<file path="config.mk">
export PLATFORM = ihp-sg13g2
export DESIGN_NAME = jpeg_stream_parser
export DESIGN_NICKNAME = d
export VERILOG_FILES = /design/src/rtl/jpeg_stream_parser.sv
export SDC_FILE = /design/constraint.sdc
export NUM_CORES = 1
export LEC_CHECK = 0
export ABC_AREA = 1
export BUFFER_PORTS_ARGS = -buffer_cell sg13g2_buf_4
export CAP_MARGIN = 10
export CORE_ASPECT_RATIO = 0.9
export CORE_MARGIN = 22
export CORE_UTILIZATION = 55
export DETAILED_ROUTE_END_ITERATION = 12
export PLACE_DENSITY = 0.81
export SYNTH_ARGS = -nofsm -noshare
export SYNTH_HDL_FRONTEND = slang
export SYNTH_SLANG_ARGS = --single-unit
export TNS_END_PERCENT = 10
</file>
<file path="constraint.sdc">
create_clock -name clk -period 3.25 [get_ports clk]
set_input_delay 0.65 -clock clk [delete_from_list [all_inputs] [get_ports clk]]
set_output_delay 0.65 -clock clk [all_outputs]
set_load 0.01 [all_outputs]
</file>
<file path="src/rtl/jpeg_stream_parser.sv">
// jpeg_stream_parser
//   Receive-side JPEG byte-stream parser. Follows the SOI / marker segment /
//   SOS / EOI structure, captures the picture size from SOF0 and forwards the
//   de-stuffed entropy-coded scan bytes.
// Ports
//   clk, rstn          clock, synchronous active-low reset
//   data_valid_i       byte strobe (no backpressure)
//   data_i             input byte
//   frame_start        pulse, SOI accepted (also on an in-frame SOI restart)
//   sof_valid          pulse, pic_height/pic_width updated from SOF0
//   pic_height/width   SOF0 Y/X fields, held between sof_valid pulses
//   scan_valid         de-stuffed scan byte strobe
//   scan_data          de-stuffed scan byte, held while scan_valid=0
//   scan_byte_cnt      scan bytes emitted this frame, saturating
//   frame_done         pulse, EOI accepted inside a frame
//   err_marker         pulse, protocol error
module jpeg_stream_parser #(
    parameter int unsigned W_DIM  = 16,
    parameter int unsigned W_BCNT = 24
) (
    input  logic              clk,
    input  logic              rstn,
    input  logic              data_valid_i,
    input  logic [7:0]        data_i,
    output logic              frame_start,
    output logic              sof_valid,
    output logic [W_DIM-1:0]  pic_height,
    output logic [W_DIM-1:0]  pic_width,
    output logic              scan_valid,
    output logic [7:0]        scan_data,
    output logic [W_BCNT-1:0] scan_byte_cnt,
    output logic              frame_done,
    output logic              err_marker
);

    typedef enum logic [2:0] {
        S_IDLE, S_SOI_FF, S_MARK, S_LEN_H, S_LEN_L, S_SEG, S_SCAN, S_SCAN_FF
    } state_e;

    state_e      state_q, state_d;
    logic        mark_ff_q, mark_ff_d;      // MARK: leading FF already seen
    logic [7:0]  code_q, code_d;
    logic [7:0]  len_h_q, len_h_d;
    logic [15:0] rem_q, rem_d;
    logic [2:0]  bidx_q, bidx_d;            // segment body byte index, saturating
    logic        sof_ok_q, sof_ok_d;        // L >= 7
    logic [15:0] hgt_q, hgt_d, wid_q, wid_d; // SOF0 shadow, published on sof_valid

    logic        ev_start, ev_sof, ev_emit, ev_done, ev_err, seg_end;
    logic [7:0]  emit_byte;
    logic [15:0] len_full;

    logic              frame_start_q, frame_start_d;
    logic              sof_valid_q, sof_valid_d;
    logic [W_DIM-1:0]  pic_height_q, pic_height_d, pic_width_q, pic_width_d;
    logic              scan_valid_q, scan_valid_d;
    logic [7:0]        scan_data_q, scan_data_d;
    logic [W_BCNT-1:0] cnt_q, cnt_d;
    logic              frame_done_q, frame_done_d;
    logic              err_marker_q, err_marker_d;

    // State register
    always_ff @(posedge clk) begin
        if (!rstn) begin
            state_q       <= S_IDLE;
            mark_ff_q     <= 1'b0;
            code_q        <= '0;
            len_h_q       <= '0;
            rem_q         <= '0;
            bidx_q        <= '0;
            sof_ok_q      <= 1'b0;
            hgt_q         <= '0;
            wid_q         <= '0;
            frame_start_q <= 1'b0;
            sof_valid_q   <= 1'b0;
            pic_height_q  <= '0;
            pic_width_q   <= '0;
            scan_valid_q  <= 1'b0;
            scan_data_q   <= '0;
            cnt_q         <= '0;
            frame_done_q  <= 1'b0;
            err_marker_q  <= 1'b0;
        end else begin
            state_q       <= state_d;
            mark_ff_q     <= mark_ff_d;
            code_q        <= code_d;
            len_h_q       <= len_h_d;
            rem_q         <= rem_d;
            bidx_q        <= bidx_d;
            sof_ok_q      <= sof_ok_d;
            hgt_q         <= hgt_d;
            wid_q         <= wid_d;
            frame_start_q <= frame_start_d;
            sof_valid_q   <= sof_valid_d;
            pic_height_q  <= pic_height_d;
            pic_width_q   <= pic_width_d;
            scan_valid_q  <= scan_valid_d;
            scan_data_q   <= scan_data_d;
            cnt_q         <= cnt_d;
            frame_done_q  <= frame_done_d;
            err_marker_q  <= err_marker_d;
        end
    end

    // Next-state and event decode
    always_comb begin
        state_d   = state_q;
        mark_ff_d = mark_ff_q;
        code_d    = code_q;
        len_h_d   = len_h_q;
        rem_d     = rem_q;
        bidx_d    = bidx_q;
        sof_ok_d  = sof_ok_q;
        hgt_d     = hgt_q;
        wid_d     = wid_q;
        ev_start  = 1'b0;
        ev_sof    = 1'b0;
        ev_emit   = 1'b0;
        ev_done   = 1'b0;
        ev_err    = 1'b0;
        seg_end   = 1'b0;
        emit_byte = data_i;
        len_full  = {len_h_q, data_i};

        if (data_valid_i) begin
            unique case (state_q)
                S_IDLE: if (data_i == 8'hFF) state_d = S_SOI_FF;
                S_SOI_FF: begin
                    if (data_i == 8'hD8) begin
                        ev_start  = 1'b1;
                        mark_ff_d = 1'b0;
                        state_d   = S_MARK;
                    end else if (data_i != 8'hFF) begin
                        state_d = S_IDLE;
                    end
                end
                S_MARK: begin
                    if (!mark_ff_q) begin
                        if (data_i == 8'hFF) mark_ff_d = 1'b1;
                        else begin
                            ev_err  = 1'b1;
                            state_d = S_IDLE;
                        end
                    end else if (data_i == 8'hD8) begin
                        ev_err    = 1'b1;
                        ev_start  = 1'b1;
                        mark_ff_d = 1'b0;
                    end else if (data_i == 8'hD9) begin
                        ev_done = 1'b1;
                        state_d = S_IDLE;
                    end else if (data_i != 8'hFF) begin
                        code_d  = data_i;
                        state_d = S_LEN_H;
                    end
                end
                S_LEN_H: begin
                    len_h_d = data_i;
                    state_d = S_LEN_L;
                end
                S_LEN_L: begin
                    if (len_full < 16'd2) begin
                        ev_err  = 1'b1;
                        state_d = S_IDLE;
                    end else begin
                        rem_d    = len_full - 16'd2;
                        bidx_d   = '0;
                        sof_ok_d = (len_full >= 16'd7);
                        if (len_full == 16'd2) seg_end = 1'b1;
                        else                   state_d = S_SEG;
                    end
                end
                S_SEG: begin
                    // Body byte 0 is the sample precision; 1-2 height, 3-4 width.
                    if (code_q == 8'hC0) begin
                        case (bidx_q)
                            3'd1:    hgt_d[15:8] = data_i;
                            3'd2:    hgt_d[7:0]  = data_i;
                            3'd3:    wid_d[15:8] = data_i;
                            3'd4:    wid_d[7:0]  = data_i;
                            default: ;
                        endcase
                    end
                    if (bidx_q != 3'd7) bidx_d = bidx_q + 3'd1;
                    rem_d = rem_q - 16'd1;
                    if (rem_q == 16'd1) seg_end = 1'b1;
                end
                S_SCAN: begin
                    if (data_i == 8'hFF) state_d = S_SCAN_FF;
                    else                 ev_emit = 1'b1;
                end
                S_SCAN_FF: begin
                    if (data_i == 8'h00) begin
                        ev_emit   = 1'b1;
                        emit_byte = 8'hFF;
                        state_d   = S_SCAN;
                    end else if (data_i == 8'hD9) begin
                        ev_done = 1'b1;
                        state_d = S_IDLE;
                    end else if (data_i[7:3] == 5'b11010) begin
                        state_d = S_SCAN;
                    end else if (data_i == 8'hD8) begin
                        // SOI inside a scan aborts the frame and starts a new one.
                        ev_err    = 1'b1;
                        ev_start  = 1'b1;
                        mark_ff_d = 1'b0;
                        state_d   = S_MARK;
                    end else if (data_i != 8'hFF) begin
                        ev_err  = 1'b1;
                        state_d = S_IDLE;
                    end
                end
                default: state_d = S_IDLE;
            endcase
        end

        if (seg_end) begin
            if (code_q == 8'hC0 && !sof_ok_d) begin
                ev_err  = 1'b1;
                state_d = S_IDLE;
            end else begin
                ev_sof    = (code_q == 8'hC0);
                mark_ff_d = 1'b0;
                state_d   = (code_q == 8'hDA) ? S_SCAN : S_MARK;
            end
        end
    end

    // Output decode
    always_comb begin
        frame_start_d = ev_start;
        sof_valid_d   = ev_sof;
        frame_done_d  = ev_done;
        err_marker_d  = ev_err;
        scan_valid_d  = ev_emit;
        scan_data_d   = ev_emit ? emit_byte : scan_data_q;
        pic_height_d  = ev_sof ? W_DIM'(hgt_q) : pic_height_q;
        pic_width_d   = ev_sof ? W_DIM'(wid_q) : pic_width_q;
        cnt_d         = cnt_q;
        if (ev_start)                  cnt_d = '0;
        else if (ev_emit && cnt_q != '1) cnt_d = cnt_q + W_BCNT'(1);
    end

    assign frame_start   = frame_start_q;
    assign sof_valid     = sof_valid_q;
    assign pic_height    = pic_height_q;
    assign pic_width     = pic_width_q;
    assign scan_valid    = scan_valid_q;
    assign scan_data     = scan_data_q;
    assign scan_byte_cnt = cnt_q;
    assign frame_done    = frame_done_q;
    assign err_marker    = err_marker_q;

endmodule
</file>
==> results of run 1 <==
-- path summary, 6_finish.rpt --
check,from,to,slack [ns],depth (start not counted)
min,pic_width[2],pic_width[2],0.29,2
min reg2reg,pic_width[2],pic_width[2],0.29,2
max reg2reg,scan_byte_cnt[0],scan_byte_cnt[16],0.98,14
max,data_i[5],pic_height[4],0.84,18
-- registers in the layout, indices dropped and copies added, names as in the netlist, 3 cells and up --
register       count
bidx_q             3
len_h_q            8
pic_width         16
scan_byte_cnt     24
wid_q             16
pic_height        16
hgt_q             16
rem_q             16
scan_data          8
code_q             8
state_q            3
-- metrics by stage --
step / instances / util, %
finish: 1176 / 72.1
global route: 1176 / 72.1
CTS: 1176 / 72.1
detailed placement: 1114 / 65.4
global placement: 1114 / 65.4
floorplan: 1027 / -
-- report_power, final --
part | internal, mW | switching (mW)
clock | 1.47 | 0.621
combinational | 0.0499 | 0.122
sequential | 2.37 | 0.00817
total | 3.89 | 0.751
-- routing by layer --
layer | global-route usage [%] | vias to the layer above
Metal5 | 0.195 | -
Metal4 | 0.212 | 14
Metal3 | 14.9 | 184
Metal2 | 21.9 | 2906
Metal1 | - | 3480
-- final cells by class --
type / instances / area [um^2] / share of cell area, %
clock inverters: 13 / 70.8 / 0.418
inverters: 138 / 762 / 4.50
tie cells: 141 / 1020 / 6.04
clock buffers: 49 / 1500 / 8.88
flip-flops and latches: 141 / 6910 / 40.8
multi-input cells: 558 / 5120 / 30.2
repair buffers: 136 / 1560 / 9.22
-- cell usage in the layout, fill, tap and decap left out, types with 8 or more instances in the layout --
| cell type | instances |
|---|---|
| buf_16 | 16 |
| dfrbpq_1 | 141 |
| a221oi_1 | 9 |
| a22oi_1 | 8 |
| nor2_1 | 78 |
| buf_4 | 79 |
| inv_1 | 147 |
| xnor2_1 | 17 |
| nor3_1 | 19 |
| nand2_1 | 74 |
| buf_8 | 33 |
| nand4_1 | 12 |
| nand3_1 | 41 |
| nor4_1 | 9 |
| buf_1 | 56 |
| nand2_2 | 8 |
| o21ai_1 | 101 |
| tiehi | 141 |
| a21oi_1 | 140 |
| nor2_2 | 8 |
-- cell families (layout without fill, tap and decap cells) --
logic type,Yosys count,count (layout)
xor gates and xnor gates,21,21
and+or+nand+nor,275,275
AOI/OAI and AO/OA,261,261
muxes,1,1
DFF,141,141
other,1,141
buffers and inverters,187,336
-- critical path: cells and delay by family --
family                 cells  cell delay [ns]
AO/OA/AOI/OAI              3             0.36
buffers and inverters      7             0.71
AND/OR/NAND/NOR            8             0.91
==> reports/summary.txt, run 1 <==
Metal4 Wirelength: 1040 um
Clock Tree Buf Depth: 3
Share of post-route cells with drive strength above 1: 13.5%
# setup viols final: 0
Crit-path cells: buf_4 -> inv_1 -> nand3_1 -> nor2_2 -> inv_2 -> nor2_2 -> nor2_1 -> inv_1 -> nor2_1 -> o21ai_1 -> nand2b_1 -> inv_1 -> nor2b_2 -> nand2_1 -> buf_2 -> buf_1 -> o21ai_1 -> a21oi_1
DRT antenna net count: 0
Area growth syn-to-layout: 27.0%
Layout fillers: 1066
Main combinational cell family by area after synthesis: compound AO/OA/AOI/OAI gates
Gr ovfl total: 0
Buffers on Ports: 79
Top Layer Used: Metal5
Max-cap violations: 0
WP data required: 3.49 ns
Post-CTS Resized: 0
Pre-CTS setup slack: 0.563 ns
Post-synthesis compound-gate area fraction: 18.3%
Yosys top cell area share: 51.8%
Final slew viol count: 0
DRT Pass-1 Iters: 5
Synth Flop Type: dfrbpq_1
Sum of negative setup slack: 0 ns
Via count: 6584
CP Capture Type: register
Hpwl dp: 20300 um
Slew HR: 84.6%
Total routed wirelength: 26700 um
Fmax: 416 MHz
PD cells: 274 nW/um^2
Synthesized instance count: 887
Cell mode on critical path: inv_1
Sequential cell area fraction in the yosys report: 51.8%
Via density per instance: 5.60
Leak: 524 nW
DRC Markers: 0
Initial antenna violation count: 0
GRT Total Usage: 9.12%
Die area: 39900 um^2
H-tree depth: 5
Commonest cells in the netlist: dfrbpq_1, a21oi_1, inv_1
Failing checks: max-fanout violations
Worst Tran Pin Value: 0.386 ns
Max-fanout violation count: 1
Unrepaired setup endpoints after global routing: false
CTS tree: built
CTS Buf Count: 49
Synth top area cells: dfrbpq_1, a21oi_1, o21ai_1
YS warnings: 1
Placed cell area: 15400 um^2
CP max stage cell: nand2_1
XOR/XNOR share of the synthesized area: 2.29%
Synth Area per Inst: 15.0 um^2
Area leader, netlist: dfrbpq_1
Status: complete, but fails checks
Avg WL per Cell: 22.7 um
Initial DRC count: 364
Area of the core: 23500 um^2
Post-CTS Setup Inserts: 0
Yosys reg bits: 141
Worst skew pair latency: 0.38 ns
Die height: 192 um
Routability Congestion: 0.511
Design Area, Final: 16900 um^2
# IOs: 80
Fin worst setup slack: 0.844 ns
Hold Path Class: register to register
WHS: 0.287 ns
Largest net degree at the start of global routing: 17
Vias in the first global route: 6705
Clock Skews: 0.0222 ns
Most common cell in the synthesized netlist: dfrbpq_1
VDD IR max: 0.00330 V
Post-CTS Hold Buffers: 0
CP Max Fanout: 8
Tot Pwr: 4.64 mW
Nature of the critical path startpoint: primary input
Num rows: 38
Metal3 wire len: 12000 um
Initial Util: 56.7%
Diodes inserted: 0
Simple-gate share of the synthesized area: 17.6%
Tap Count: 0
Mux cell area share after synthesis: 0.136%
WS Path Type: primary input to register
Num Clock Sinks: 141
First-pass GRT wire length: 42300 um
Fin. Hold Viols: 0
Worst endpoint data arrival time: 2.65 ns
Fin crit share: 74.0%
Wire length on Metal2: 13400 um
Die width: 208 um
Tmin final: 2.41 ns
Nets@finish: 1176
Post-synthesis cell type count: 35
Root Buffer: buf_8
Post-Syn Area: 13300 um^2
Worst-path clk slew: 0.02 ns
Max incr delay on CP: 0.19 ns
Note: power is estimated with default switching activity, not from simulation.
==> inputs of run 2 (changes only) <==
- CORE_UTILIZATION: 55 -> 53
- PLACE_DENSITY: 0.81 -> 0.82
- clock period: 3.25 -> 2 ns (I/O delays scaled with it)
==> run 2 against run 1 <==
Against the previous run: the run ends with max-fanout violations, negative setup slack unresolved; critical path depth is 4 lower; cell count is 4.7% higher; flip-flop and latch count is the same; sequential power increased by 62%; clock power grew 65%; largest cell class unchanged.
==> reports/summary.txt, run 2 (synthesis results as in run 1) <==
Status: complete, but fails checks
Failing checks: max-fanout violations, negative setup slack
H-tree depth: 5
WHS: 0.225 ns
Leak: 570 nW
Fin worst setup slack: -0.0477 ns
Clock Tree Buf Depth: 3
Sum of negative setup slack: -0.186 ns
Reg-to-reg slack, setup: -0.05 ns
Cell mode on critical path: nor3_2
Int Power: 6.33 mW
VDD IR max: 0.00739 V
Clk network pwr share: 45.3%
Tmin final: 2.05 ns
Via count: 7085
# IOs: 80
Gate power share: 4.0%
Final slew viol count: 0
Via density per instance: 5.76
DRC Markers: 0
Hpwl dp: 20700 um
Avg WL per Cell: 23.4 um
Max reg flops: 24
Pre-CTS setup slack: -0.0664 ns
Initial DRC count: 404
Routability Congestion: 0.521
Nature of the critical path startpoint: register
Num rows: 39
Min-delay src: rstn
Area growth syn-to-layout: 31.8%
Sequential share of power: 50.7%
DRT antenna net count: 0
Design Area, Final: 17600 um^2
Fmax: 488 MHz
Gr ovfl total: 0
Tap Count: 0
PD cells: 433 nW/um^2
Max incr delay on CP: 0.20 ns
Crit-path cells: nand2_2 -> nor3_2 -> nand4_1 -> nor3_2 -> nand3_1 -> nor3_2 -> nand3_1 -> nor3_2 -> nand3_1 -> buf_2 -> nand2_2 -> buf_2 -> nand2_1 -> a21oi_1
WS Path Type: register to register
GRT Total Usage: 9.29%
Vias in the first global route: 6889
Buffers on Ports: 79
Initial antenna violation count: 0
Layout fillers: 1107
Hold Path Class: primary input to register
DRT Pass-1 Iters: 5
Worst endpoint data arrival time: 2.29 ns
Reg2reg start: scan_byte_cnt[0]
Hold endpoint: pic_height[12]
Most frequent cells in the layout: inv_1, tiehi, dfrbpq_1
Fin. Hold Viols: 0
Share of post-route cells with drive strength above 1: 16.0%
Die area: 41100 um^2
CP Max Fanout: 6
Diodes inserted: 0
Fin crit share: 102%
WP data required: 2.24 ns
Num Clock Sinks: 141
Nets@finish: 1231
Largest net degree at the start of global routing: 17
CTS tree: built
Max-cap violations: 0
Tot Pwr: 7.61 mW
Placed cells: 1157
First-pass GRT wire length: 44700 um
Initial Util: 54.2%
Total routed wirelength: 28800 um
FF-to-FF End: scan_byte_cnt[6]
Final core occ: 71.4%
CP Capture Type: register
CTS Buf Count: 49
Root Buffer: buf_8
Unrepaired setup endpoints after global routing: true
Placed cell area: 15800 um^2
Slew HR: 82.1%
Area of the core: 24600 um^2
Worst skew pair latency: 0.37 ns
Worst Path Buf+Inv: 2
Die width: 211 um
CP top delay family: simple AND/OR/NAND/NOR gates
CP max stage cell: dfrbpq_2
Worst Tran Pin Value: 0.450 ns
Clock Skews: 0.0101 ns
Worst hold path stage count: 3
Die height: 195 um
Most common cell after layout, fill and taps aside: inv_1
Post-CTS Hold Buffers: 0
Reg2reg path depth: 14
Sw power: 1.29 mW
# setup viols final: 12
Post-route insts no fill: 1231
Sw frac: 16.9%
Worst-path clk slew: 0.02 ns
Max-fanout violation count: 1
-- run 2: worst reg2reg max path: stages, from the launching register on --
cell and delay, ns:
dfrbpq_2 0.20, nand2_2 0.07, nor3_2 0.13, nand4_1 0.17, nor3_2 0.17, nand3_1 0.16, nor3_2 0.15, nand3_1 0.15
nor3_2 0.14, nand3_1 0.11, buf_2 0.14, nand2_2 0.07, buf_2 0.09, nand2_1 0.06, a21oi_1 0.09
-- run 2: final cells by class --
| class | count | area [um^2] | area share (%) |
|---|---|---|---|
| timing repair buffer | 191 | 2110 | 12.0 |
| clock inverter | 13 | 70.8 | 0.403 |
| tie | 141 | 1020 | 5.82 |
| multi-input combinational | 558 | 5190 | 29.6 |
| clock buffer | 49 | 1500 | 8.56 |
| sequential | 141 | 6910 | 39.3 |
| inverter | 138 | 762 | 4.34 |
-- run 2: metal layers --
metal | wire [um] | up-vias | part of all wire [%] | global-route usage [%]
Metal1 | - | 3586 | - | -
Metal2 | 15100 | 3212 | 52 | 23.7
Metal3 | 12200 | 278 | 42 | 14.3
Metal4 | 1400 | 9 | 4.9 | 0.160
Metal5 | 94 | - | 0.33 | 0.0339
-- run 2: power by group through the flow --
stage          Clock (mW)  Sequential (mW)  Combinational, mW
4_1_cts              3.47             3.86              0.288
2_1_floorplan           0             3.89              0.206
6_report             3.45             3.86              0.301
5_1_grt              3.61             3.86              0.334
3_5_place_dp            0             3.89              0.284
3_3_place_gp            0             3.89              0.278
-- run 2: worst max path at each step --
stage | end | cells after the start | start
after floorplan | pic_height[12] | 20 | data_i[1]
after global placement | scan_byte_cnt[1] | 14 | scan_byte_cnt[0]
after detailed placement | scan_byte_cnt[0] | 14 | scan_byte_cnt[0]
after CTS | scan_byte_cnt[0] | 14 | scan_byte_cnt[0]
after global routing | scan_byte_cnt[6] | 14 | scan_byte_cnt[1]
final | scan_byte_cnt[6] | 14 | scan_byte_cnt[0]
-- run 2: repair_timing --
action / 4_1_cts / 5_1_grt
setup buffers: 2 / 10
pin swaps: 1 / 7
setup endpoints to repair: 12 / 26
resized for setup: 1 / 27
==> inputs of run 3 (changes only) <==
- CORE_ASPECT_RATIO: 0.9 -> 1.4
- SETUP_SLACK_MARGIN: default -> 0.4
==> run 3 against run 2 <==
Against the previous run: the run ends with max-fanout violations unresolved; routed wire length down 3.8%; first-iteration DRC count fell by 8.4%; via count is 0.13% higher; cell count is 0.49% higher; hold slack worse by 0.016 ns; clock skew grew 0.023 ns; setup slack improved by 0.10 ns; core utilization is essentially flat; die area is 0.43% higher; count of clock-buffer cells in the layout unchanged; critical endpoint is now scan_byte_cnt[12]; largest cell class unchanged.
==> reports/summary.txt, run 3 (synthesis results as in run 1) <==
Status: complete, but fails checks
Failing checks: max-fanout violations
Fin crit share: 97.2%
Reg2reg path depth: 16
GRT Total Usage: 9.00%
Final core occ: 71.4%
Wire length on Metal2: 15200 um
Vias in the first global route: 6601
PD cells: 429 nW/um^2
Multi-input gate area: 5240 um^2
Num rows: 49
Sequential share of power: 50.8%
Clock Tree Buf Depth: 3
WP data required: 2.27 ns
# setup viols final: 0
Placed cells: 1149
Tmin final: 1.94 ns
WHS: 0.209 ns
VDD IR max: 0.00672 V
Diodes inserted: 0
Initial DRC count: 370
DRT antenna net count: 0
Max reg flops: 24
Largest net degree at the start of global routing: 17
Worst skew pair latency: 0.38 ns
Nets@finish: 1237
Max-fanout violation count: 1
Via density per instance: 5.73
Unrepaired setup endpoints after global routing: true
Tap Count: 0
Final slew viol count: 0
First-pass GRT wire length: 42900 um
Placed cell area: 15700 um^2
Root Buffer: buf_8
Worst endpoint data arrival time: 2.21 ns
Gr ovfl total: 0
Max-cap violations: 0
Post-CTS Hold Buffers: 0
Sw frac: 16.7%
Reg2reg start: scan_byte_cnt[0]
Post-route insts no fill: 1237
Most frequent cells in the layout: inv_1, tiehi, a21oi_1
# IOs: 80
Critical Path Sink: scan_byte_cnt[12]
CP Capture Type: register
Reg-to-reg slack, setup: 0.06 ns
DRC Markers: 0
Clk network pwr share: 45.1%
Area growth syn-to-layout: 32.8%
CP Launch Point: scan_byte_cnt[0]
Die area: 41300 um^2
Clock Skews: 0.0333 ns
Int Power: 6.33 mW
Tot Pwr: 7.60 mW
CP Max Fanout: 7
Worst Tran Pin Value: 0.312 ns
Layout fillers: 1136
Register area: 6920 um^2
FF-to-FF End: scan_byte_cnt[12]
Slew HR: 87.6%
Die height: 232 um
Sw power: 1.27 mW
H-tree depth: 5
Design Area, Final: 17700 um^2
Metal3 wire len: 10400 um
Hold Path Class: primary input to register
Fmax: 515 MHz
Initial antenna violation count: 0
Initial Util: 53.8%
Share of post-route cells with drive strength above 1: 17.5%
Via count: 7094
Total routed wirelength: 27700 um
CTS tree: built
Buffers on Ports: 79
Leak: 568 nW
Avg WL per Cell: 22.4 um
Metal4 Wirelength: 2130 um
Nature of the critical path startpoint: register
WS Path Type: register to register
Gate power share: 4.0%
Area of the core: 24800 um^2
Die width: 178 um
Routability Congestion: 0.514
Worst-path clk slew: 0.03 ns
Fin. Hold Viols: 0
Hpwl dp: 20300 um
Num Clock Sinks: 141
CTS Buf Count: 49
DRT Pass-1 Iters: 5
Most common cell after layout, fill and taps aside: inv_1
run 3: cell count changes in the layout (fill, tap and decap cells not counted), moves of 3 or more:
| cell | change |
|---|---|
| inv_1 | -4 |
| dfrbpq_2 | +6 |
| nand2_1 | -4 |
| buf_1 | +6 |
| nor2_2 | +4 |
| nor2_1 | -4 |
| buf_4 | -3 |
| nand2_2 | +4 |
| dfrbpq_1 | -6 |
run 3: worst max-delay path, stage by stage, from the launching register on:
cell and delay (ns):
dfrbpq_2 0.19, nand2_2 0.06, nor3_2 0.11, nand4_1 0.18
nor3_2 0.14, nand3_1 0.14, nor3_2 0.14, nand3_1 0.13
nor3_2 0.14, nand3_1 0.13, buf_2 0.14, nand2_2 0.06
buf_2 0.09, buf_8 0.08, nand2_1 0.05, nand2_1 0.04
nor2_1 0.04
run 3: power by group through the flow:
stage | logic (mW) | clock network (mW) | registers [mW]
finish | 0.307 | 3.43 | 3.86
detailed placement | 0.280 | 0 | 3.89
floorplan | 0.211 | 0 | 3.89
CTS | 0.285 | 3.45 | 3.86
global placement | 0.274 | 0 | 3.89
global route | 0.341 | 3.61 | 3.86
run 3: stage by stage:
stage | setup slack [ns] | TNS [ns]
6_report | 0.0564 | 0
2_1_floorplan | 0.166 | 0
5_1_grt | 0.0129 | 0
3_5_place_dp | -0.0268 | -0.0420
4_1_cts | 0.193 | 0
3_3_place_gp | 0.0473 | 0
run 3: how the worst min path moves through the flow:
stage / start / endpoint / slack (ns) / depth (start not counted)
3_5_place_dp: code_q[7] / code_q[7] / 0.28 / 2
4_1_cts: rstn / pic_width[12] / 0.20 / 3
2_1_floorplan: code_q[7] / code_q[7] / 0.27 / 2
5_1_grt: rstn / pic_width[12] / 0.16 / 3
3_3_place_gp: code_q[7] / code_q[7] / 0.28 / 2
6_report: rstn / pic_width[12] / 0.21 / 3
run 3: cell type report:
| cell class | instances | area share, % |
|---|---|---|
| clock buffer | 49 | 8.49 |
| multi-input combinational | 558 | 29.6 |
| sequential | 141 | 39.1 |
| tie | 141 | 5.78 |
| clock inverter | 13 | 0.400 |
| timing repair buffer | 197 | 12.3 |
| inverter | 138 | 4.38 |
run 3: per-layer routing:
| metal | vias to the layer above | part of all wire (%) | GRT usage (%) |
|---|---|---|---|
| Metal5 | - | 0.10 | 0 |
| Metal4 | 6 | 7.7 | 0.865 |
| Metal3 | 330 | 37 | 11.5 |
| Metal2 | 3150 | 55 | 25.2 |
| Metal1 | 3608 | - | - |
run 3: repair_timing:
action | CTS | global route
hold endpoints to repair | 0 | 0
resized for setup | 16 | 34
setup buffers | 8 | 18
endpoints found under the setup margin | 59 | 106
pin swaps | 7 | 25
